**config.mk**
```make
export PLATFORM = asap7
export DESIGN_NAME = adc_scan_flat
export DESIGN_NICKNAME = d
export VERILOG_FILES = /design/src/rtl/adc_scan_pkg.sv /design/src/rtl/adc_scan_if.sv /design/src/rtl/adc_scan_timer.sv /design/src/rtl/adc_scan.sv /design/src/flat_wrapper.sv
export SDC_FILE = /design/constraint.sdc
export NUM_CORES = 1
export LEC_CHECK = 0
export ABC_AREA = 1
export BUFFER_PORTS_ARGS = -buffer_cell BUFx3_ASAP7_75t_R
export CAP_MARGIN = 5
export CORE_MARGIN = 2.5
export CORE_UTILIZATION = 40
export CORNER = BC
export CTS_CLUSTER_DIAMETER = 40
export CTS_CLUSTER_SIZE = 30
export DETAILED_ROUTE_END_ITERATION = 12
export HOLD_SLACK_MARGIN = 15.0
export PLACE_DENSITY = 0.65
export SYNTH_ARGS = -nofsm -noshare
export SYNTH_HDL_FRONTEND = slang
export SYNTH_SLANG_ARGS = --single-unit
```
**constraint.sdc**
```tcl
# times in ps, capacitances in fF
create_clock -name clk -period 190 [get_ports clk]
set_input_delay 28.5 -clock clk [delete_from_list [all_inputs] [get_ports clk]]
set_output_delay 28.5 -clock clk [all_outputs]
set_load 3 [all_outputs]
```
**src/rtl/adc_scan_pkg.sv**
```systemverilog
// Shared encodings and constants for the periodic ADC channel scanner.
package adc_scan_pkg;
  localparam int NUM_CH = 8;
  localparam int SAMP_W = 10;
  localparam int CMD_W  = 24;
  localparam logic [7:0] SCAN_TAG = 8'h80;

  typedef enum logic [1:0] {S_IDLE, S_ISSUE, S_WAIT, S_NEXT} state_e;

  // Lowest enabled channel at or above ptr; returns NUM_CH when none remain.
  function automatic logic [3:0] next_ch(input logic [NUM_CH-1:0] mask, input logic [3:0] ptr);
    logic [3:0] res;
    res = 4'(NUM_CH);
    for (int i = NUM_CH-1; i >= 0; i--)
      if (mask[i] && (4'(i) >= ptr)) res = 4'(i);
    return res;
  endfunction
endpackage

```
**src/rtl/adc_scan_if.sv**
```systemverilog
// ADC command/result and host request/response signals of the scanner.
interface adc_scan_if;
  import adc_scan_pkg::*;
  logic [CMD_W-1:0] adc_in_data;
  logic             adc_in_wr;
  logic [CMD_W-1:0] adc_out_data;
  logic             adc_out_wr;
  logic [CMD_W-1:0] host_data;
  logic             host_wr;
  logic             host_busy;
  logic [CMD_W-1:0] host_rsp_data;
  logic             host_rsp_wr;

  modport master (output adc_in_data, adc_in_wr, host_busy, host_rsp_data, host_rsp_wr,
                  input  adc_out_data, adc_out_wr, host_data, host_wr);
  modport slave  (input  adc_in_data, adc_in_wr, host_busy, host_rsp_data, host_rsp_wr,
                  output adc_out_data, adc_out_wr, host_data, host_wr);
endinterface

```
**src/rtl/adc_scan_timer.sv**
```systemverilog
// Scan-start tick generator: PERIOD counter, single pending flag and overrun detect.
module adc_scan_timer #(
  parameter int PERIOD = 50000
) (
  input  logic clk,
  input  logic rst,
  input  logic enable_i,
  input  logic scan_act_i,
  input  logic pend_clr_i,
  output logic pending_o,
  output logic overrun_o
);
  logic [23:0] cnt_q, cnt_d;
  logic        pend_q, pend_d;
  logic        tick;

  assign tick = enable_i && (cnt_q == 24'(PERIOD-1));

  always_comb begin
    cnt_d  = (enable_i && !tick) ? cnt_q + 24'd1 : '0;
    pend_d = pend_q;
    if (!enable_i)       pend_d = 1'b0;
    else if (tick)       pend_d = 1'b1;
    else if (pend_clr_i) pend_d = 1'b0;
  end

  always_ff @(posedge clk) begin
    if (rst) begin
      cnt_q  <= '0;
      pend_q <= 1'b0;
    end else begin
      cnt_q  <= cnt_d;
      pend_q <= pend_d;
    end
  end

  assign pending_o = pend_q;
  assign overrun_o = tick && (pend_q || scan_act_i);
endmodule

```
**src/rtl/adc_scan.sv**
```systemverilog
// Periodic 8-channel ADC scanner with host one-shot requests and a result table.
// Define ADC_SCAN_AVG_EN to average four conversions per scanned channel.
module adc_scan
  import adc_scan_pkg::*;
#(
  parameter int PERIOD  = 50000,
  parameter int TIMEOUT = 255
) (
  input  logic              clk,
  input  logic              rst,
  input  logic              enable,
  input  logic [NUM_CH-1:0] ch_mask,
  adc_scan_if.master        bus,
  input  logic [2:0]        rd_addr,
  output logic [SAMP_W-1:0] rd_data,
  output logic              rd_valid,
  output logic              scan_done,
  output logic              err_timeout,
  output logic              err_overrun,
  input  logic              err_clr
);
  state_e            state_q, state_d;
  logic [3:0]        ptr_q, ptr_d, nxt;
  logic              host_op_q, host_op_d;
  logic              host_busy_q;
  logic [CMD_W-1:0]  host_data_q, rsp_data_q;
  logic              rsp_wr_q;
  logic [7:0]        to_cnt_q;
  logic [SAMP_W-1:0] tbl_q [NUM_CH];
  logic [NUM_CH-1:0] vld_q;
  logic [SAMP_W-1:0] rd_data_q, wr_val;
  logic              rd_valid_q, err_to_q, err_ov_q;
  logic              pending, overrun, pend_clr, scan_act;
  logic              got, to_hit, last_conv, wr_en, rd_hit;

  adc_scan_timer #(.PERIOD(PERIOD)) u_timer (
    .clk        (clk),
    .rst        (rst),
    .enable_i   (enable),
    .scan_act_i (scan_act),
    .pend_clr_i (pend_clr),
    .pending_o  (pending),
    .overrun_o  (overrun)
  );

  assign scan_act = (state_q != S_IDLE) && !host_op_q;
  assign nxt      = next_ch(ch_mask, ptr_q);
  assign got      = (state_q == S_WAIT) && bus.adc_out_wr;
  assign to_hit   = (state_q == S_WAIT) && !bus.adc_out_wr && (to_cnt_q == 8'(TIMEOUT-1));
  assign wr_en    = got && !host_op_q && last_conv;
  assign rd_hit   = wr_en && (ptr_q[2:0] == rd_addr);

`ifdef ADC_SCAN_AVG_EN
  logic [1:0]  cnv_q;
  logic [11:0] sum_q, sum_nx;
  assign sum_nx    = sum_q + 12'(bus.adc_out_data[SAMP_W-1:0]);
  assign last_conv = (cnv_q == 2'd3);
  assign wr_val    = sum_nx[11:2];
  // Entering NEXT starts a fresh channel, which also discards a timed-out partial sum.
  always_ff @(posedge clk) begin
    if (rst || state_q == S_NEXT) begin
      cnv_q <= '0;
      sum_q <= '0;
    end else if (got && !host_op_q) begin
      cnv_q <= cnv_q + 2'd1;
      sum_q <= sum_nx;
    end
  end
`else
  assign last_conv = 1'b1;
  assign wr_val    = bus.adc_out_data[SAMP_W-1:0];
`endif

  always_ff @(posedge clk) begin
    if (rst) begin
      state_q   <= S_IDLE;
      ptr_q     <= '0;
      host_op_q <= 1'b0;
    end else begin
      state_q   <= state_d;
      ptr_q     <= ptr_d;
      host_op_q <= host_op_d;
    end
  end

  always_comb begin
    state_d   = state_q;
    ptr_d     = ptr_q;
    host_op_d = host_op_q;
    pend_clr  = 1'b0;
    case (state_q)
      S_IDLE:
        if (host_busy_q) begin
          host_op_d = 1'b1;
          state_d   = S_ISSUE;
        end else if (pending) begin
          host_op_d = 1'b0;
          pend_clr  = 1'b1;
          ptr_d     = '0;
          state_d   = S_NEXT;
        end
      S_NEXT: begin
        ptr_d   = nxt;
        state_d = nxt[3] ? S_IDLE : S_ISSUE;
      end
      S_ISSUE: state_d = S_WAIT;
      S_WAIT:
        if (got || to_hit) begin
          if (host_op_q)              state_d = S_IDLE;
          else if (got && !last_conv) state_d = S_ISSUE;
          else begin
            ptr_d   = ptr_q + 4'd1;
            state_d = S_NEXT;
          end
        end
      default: state_d = S_IDLE;
    endcase
  end

  always_comb begin
    bus.adc_in_wr   = 1'b0;
    bus.adc_in_data = '0;
    scan_done       = 1'b0;
    case (state_q)
      S_ISSUE: begin
        bus.adc_in_wr   = 1'b1;
        bus.adc_in_data = host_op_q ? host_data_q : {16'h0, SCAN_TAG | {5'b0, ptr_q[2:0]}};
      end
      S_NEXT:  scan_done = nxt[3];
      default: ;
    endcase
  end

  always_ff @(posedge clk) begin
    if (rst) begin
      host_busy_q <= 1'b0;
      host_data_q <= '0;
      rsp_data_q  <= '0;
      rsp_wr_q    <= 1'b0;
      to_cnt_q    <= '0;
      vld_q       <= '0;
      rd_data_q   <= '0;
      rd_valid_q  <= 1'b0;
      err_to_q    <= 1'b0;
      err_ov_q    <= 1'b0;
      for (int i = 0; i < NUM_CH; i++) tbl_q[i] <= '0;
    end else begin
      if (!host_busy_q && bus.host_wr) begin
        host_busy_q <= 1'b1;
        host_data_q <= bus.host_data;
      end else if (host_op_q && (got || to_hit)) begin
        host_busy_q <= 1'b0;
      end
      rsp_wr_q <= got && host_op_q;
      if (got && host_op_q) rsp_data_q <= bus.adc_out_data;
      to_cnt_q <= (state_q == S_WAIT) ? to_cnt_q + 8'd1 : '0;
      if (wr_en) begin
        tbl_q[ptr_q[2:0]] <= wr_val;
        vld_q[ptr_q[2:0]] <= 1'b1;
      end
      // Bypass so a read colliding with a store returns the new entry.
      rd_data_q  <= rd_hit ? wr_val : tbl_q[rd_addr];
      rd_valid_q <= rd_hit || vld_q[rd_addr];
      err_to_q   <= !err_clr && (err_to_q || to_hit);
      err_ov_q   <= !err_clr && (err_ov_q || overrun);
    end
  end

  assign bus.host_busy     = host_busy_q;
  assign bus.host_rsp_data = rsp_data_q;
  assign bus.host_rsp_wr   = rsp_wr_q;
  assign rd_data           = rd_data_q;
  assign rd_valid          = rd_valid_q;
  assign err_timeout       = err_to_q;
  assign err_overrun       = err_ov_q;
endmodule

```
**src/flat_wrapper.sv**
```systemverilog
// flat-port wrapper written by rule: the top's interface ports become plain ports
module adc_scan_flat import adc_scan_pkg::*;
#(
  parameter int PERIOD  = 50000,
  parameter int TIMEOUT = 255
)
  (clk, rst, enable, ch_mask, rd_addr, rd_data, rd_valid, scan_done, err_timeout, err_overrun, err_clr, bus_adc_in_data, bus_adc_in_wr, bus_host_busy, bus_host_rsp_data, bus_host_rsp_wr, bus_adc_out_data, bus_adc_out_wr, bus_host_data, bus_host_wr);
  adc_scan_if bus_i ();
  input  logic clk;
  input  logic rst;
  input  logic enable;
  input  logic [NUM_CH-1:0] ch_mask;
  input  logic [2:0] rd_addr;
  output logic [SAMP_W-1:0] rd_data;
  output logic rd_valid;
  output logic scan_done;
  output logic err_timeout;
  output logic err_overrun;
  input  logic err_clr;
  output wire logic [$bits(bus_i.adc_in_data)-1:0] bus_adc_in_data;
  output wire logic [$bits(bus_i.adc_in_wr)-1:0] bus_adc_in_wr;
  output wire logic [$bits(bus_i.host_busy)-1:0] bus_host_busy;
  output wire logic [$bits(bus_i.host_rsp_data)-1:0] bus_host_rsp_data;
  output wire logic [$bits(bus_i.host_rsp_wr)-1:0] bus_host_rsp_wr;
  input wire logic [$bits(bus_i.adc_out_data)-1:0] bus_adc_out_data;
  input wire logic [$bits(bus_i.adc_out_wr)-1:0] bus_adc_out_wr;
  input wire logic [$bits(bus_i.host_data)-1:0] bus_host_data;
  input wire logic [$bits(bus_i.host_wr)-1:0] bus_host_wr;
  assign bus_adc_in_data = bus_i.adc_in_data;
  assign bus_adc_in_wr = bus_i.adc_in_wr;
  assign bus_host_busy = bus_i.host_busy;
  assign bus_host_rsp_data = bus_i.host_rsp_data;
  assign bus_host_rsp_wr = bus_i.host_rsp_wr;
  assign bus_i.adc_out_data = bus_adc_out_data;
  assign bus_i.adc_out_wr = bus_adc_out_wr;
  assign bus_i.host_data = bus_host_data;
  assign bus_i.host_wr = bus_host_wr;
  adc_scan #(.PERIOD(PERIOD), .TIMEOUT(TIMEOUT)) u_core (.clk(clk), .rst(rst), .enable(enable), .ch_mask(ch_mask), .bus(bus_i), .rd_addr(rd_addr), .rd_data(rd_data), .rd_valid(rd_valid), .scan_done(scan_done), .err_timeout(err_timeout), .err_overrun(err_overrun), .err_clr(err_clr));
endmodule
```
==> results by group <==
Cells and area
  • Final Net Count: 1492
  • Core Util, Final: 55.6%
  • ANT cells: 0
  • Final cell count without fillers: 1572
  • Fillers: 1572
  • Share of cells above drive strength 1: 49.4%
  • Synthesis-to-finish area growth: 36.8%

Logic synthesis
  • Synth top area cells: DFFHQNx1 43%, AO21x1 8.6%, OA21x2 7.4%
  • Top-count cell post-synth: DFFHQNx1
  • Fraction of registers with async set or reset after synthesis: 0%
  • Synth Register Bits: 191
  • Predominant post-synthesis flop cell: DFFHQNx1
  • Yosys top cell area share: 42.6%
  • Unique masters post-synth: 34
  • Ys Warns: 1
  • Syn Std Cell Area: 131 um^2
  • Cell taking the most area after synthesis: DFFHQNx1
  • Synth cell count leaders: 191 x DFFHQNx1, 177 x INVx1, 129 x AO21x1
  • Avg Cell Area, Syn: 0.128 um^2
  • Mapped Cells: 1022
  • Syn nets: 1087
  • Sequential share of the synthesized area: 42.6%

Route
  • WL per Instance: 2.13 um
  • Residual DRC: 0
  • Drt total wl: 3340 um
  • Initial detailed-routing violation count: 191
  • Via density: 6.65
  • Routed vias: 10500
  • TritonRoute pass-1 iters: 4
  • Final ANT Viol Nets: 0

Worst setup path
  • Crit start category: register
  • Worst path arrival time: 231 ps
  • CP required: 162 ps
  • Crit-path cells: NOR2x1 > INVx1 > AO21x1 > NOR2x1 > NAND2x1 > NOR2x1 > BUFx3
  • Most used cell, CP: NOR2x1
  • Crit-path max FO: 4
  • Buf+Inv Stages, Crit Path: 2
  • CP max stage delay: 47 ps
  • Delay-heaviest family, CP: simple AND/OR/NAND/NOR gates
  • CP max stage cell: DFFHQNx1
  • CP Capture Type: primary output
  • Setup Crit Path Kind: register to primary output

CTS
  • CTS Root Cell: BUFx4
  • Clock Tree Buf Depth: 2
  • CTS tree: built
  • Clock latency on the worst-skew pair: 68 ps
  • Clk slew on worst S/H paths: 18 ps
  • H-tree levels: 4
  • Clock sinks: 191
  • Inserted Clock Buffers: 17

Global routing
  • M2 Track Usage GR: 15.4%
  • GR Overflow Total: 0
  • Largest net degree at the start of global routing: 45
  • Vias in the first global route: 9769
  • Grt peak-use layer: M2
  • Routing usage on M3: 15.2%
  • M4 Use GR: 3.39%
  • All-Layer GR Usage: 7.39%
  • First-pass GRT wire length: 5090 um

Power and ir drop
  • Switch share: 31.9%
  • Combinational power share: 28.8%
  • Switching Power: 1.41 mW
  • Power Density: 24700 nW/um^2
  • Clock network power share: 32.4%
  • Sequential share of power: 38.8%
  • VDD IR max: 0.00943 V
  • Leak: 121 nW
  • Internal Power: 3.01 mW

STA
  • Worst setup margin: -69.6 ps
  • Skew final: 6.86 ps
  • # setup viols final: 86
  • Final Hold Fails: 0
  • Worst Tran Pin Value: 74.6 ps
  • Max Clk Rate: 3850 MHz
  • Final worst path period share: 137%
  • Slew Viols, Final: 0
  • Minimum clock period: 260 ps
  • Hold_ws: 20.3 ps
  • RSZ-0062 raised after global routing: yes
  • Worst slew margin: 76.7%
  • Final TNS setup: -1365 ps

Die
  • Initial Util: 40.7%
  • Core area: 321 um^2
  • Die X: 23.1 um
  • FP Rows: 66
  • Die area: 532 um^2
  • Die H: 23.1 um
  • Ports: 130

Placed design
  • PortBufs: 129
  • Inst Count DP: 1312
  • Place WS: -4.18 ps
  • Post-detail-place hpwl: 2270 um
  • Placer Congestion: 0.554

Hold path
  • Hold Crit Class: input port to register

Flow run
  • Max cap viols: 0

Run status
  • Status: complete, but fails checks
  • Failing checks: setup timing
## cells in the final DEF (no fill, tap or decap), types with 3 or more instances in the layout
master / count
OAI21x1: 15
NOR2x1: 46
AND2x4: 10
AO21x1: 129
AND2x2: 24
XOR2x2: 7
AO32x1: 12
CKINVDCx5p33: 3
BUFx6f: 48
DFFHQNx1: 190
INVx3: 5
NAND2x1: 36
CKINVDCx10: 3
NAND3x1: 7
AO22x2: 50
NAND2x2: 15
NOR2x2: 26
BUFx3: 173
AND4x1: 5
BUFx10: 16
AND3x1: 44
OAI22x1: 20
AOI21x1: 45
INVx2: 5
INVx1: 172
OR4x1: 4
BUFx2: 207
OA21x2: 95
## cell type report
class	count	area, um^2	area share (%)
timing repair buffer	429	37.5	21.0
inverter	184	8.38	4.69
sequential	191	55.7	31.2
clock inverter	13	3.46	1.93
clock buffer	19	4.24	2.37
multi-input combinational	604	65.6	36.7
tap	132	3.85	2.15
## cells by family after synthesis
group,share of synthesized area [%]
buf+inv,9.34
flops,42.6
xor+xnor,0.982
simple gates,16.5
compound gates,30.5
## power groups by stage
stage | clock, mW | combinational [mW] | sequential (mW)
3_5_place_dp | 0 | 1.04 | 1.76
5_1_grt | 1.48 | 1.32 | 1.71
4_1_cts | 1.44 | 1.21 | 1.71
6_report | 1.43 | 1.27 | 1.71
2_1_floorplan | 0 | 0.766 | 1.75
3_3_place_gp | 0 | 1.03 | 1.76
## flip-flops by register name, summed over array words and instances (netlist names), 2 cells and up
name	count
u_core.ptr_q	4
u_core.host_data_q	24
u_core.vld_q	8
u_core.tbl_q	80
u_core.u_timer.cnt_q	24
u_core.to_cnt_q	8
u_core.bus.host_rsp_data	24
u_core.rd_data	10
u_core.state_q	2
## stage by stage
stage,power [mW],instance area [um^2]
after global placement,2.79,150
after global routing,4.52,179
after floorplan,2.52,131
after CTS,4.36,175
final,4.42,179
after detailed placement,2.80,150
## tightest hold or removal path: stages
cell	delay (ps)
BUFx2	10
BUFx2	12
BUFx3	12
BUFx2	19
AO22x2	18
## path summary, 6_finish.rpt
| check | start | endpoint | slack, ps | cells past startpoint |
|---|---|---|---|---|
| worst max-delay path | u_core.ptr_q[1]$_SDFFE_PP0P_ | scan_done | -70 | 7 |
| worst min-delay path | bus_adc_out_data[9] | u_core.tbl_q[5][9]$_SDFFCE_PN0P_ | 20 | 5 |
| worst max register to register | u_core.state_q[0]$_SDFFE_PP0P_ | u_core.tbl_q[1][1]$_SDFFCE_PN0P_ | -7 | 9 |
| worst min register to register | u_core.tbl_q[0][4]$_SDFFCE_PN0P_ | u_core.tbl_q[0][4]$_SDFFCE_PN0P_ | 34 | 1 |
## what timing repair did
action | in CTS | in global routing
hold endpoints to repair | 151 | 0
hold buffers | 207 | 0
cloned | 1 | 8
setup buffers | 4 | 10
pin swaps | 7 | 36
gates resized for setup | 48 | 43
endpoints found under the setup margin | 26 | 111
## metal layers
layer / part of all wire [%] / wire, um
M6: 0 / 0
M2: 37 / 1250
M7: 0 / 0
M3: 49 / 1650
M4: 11 / 356
M5: 2.5 / 84
No activity file was read; power rests on OpenSTA's default activity.
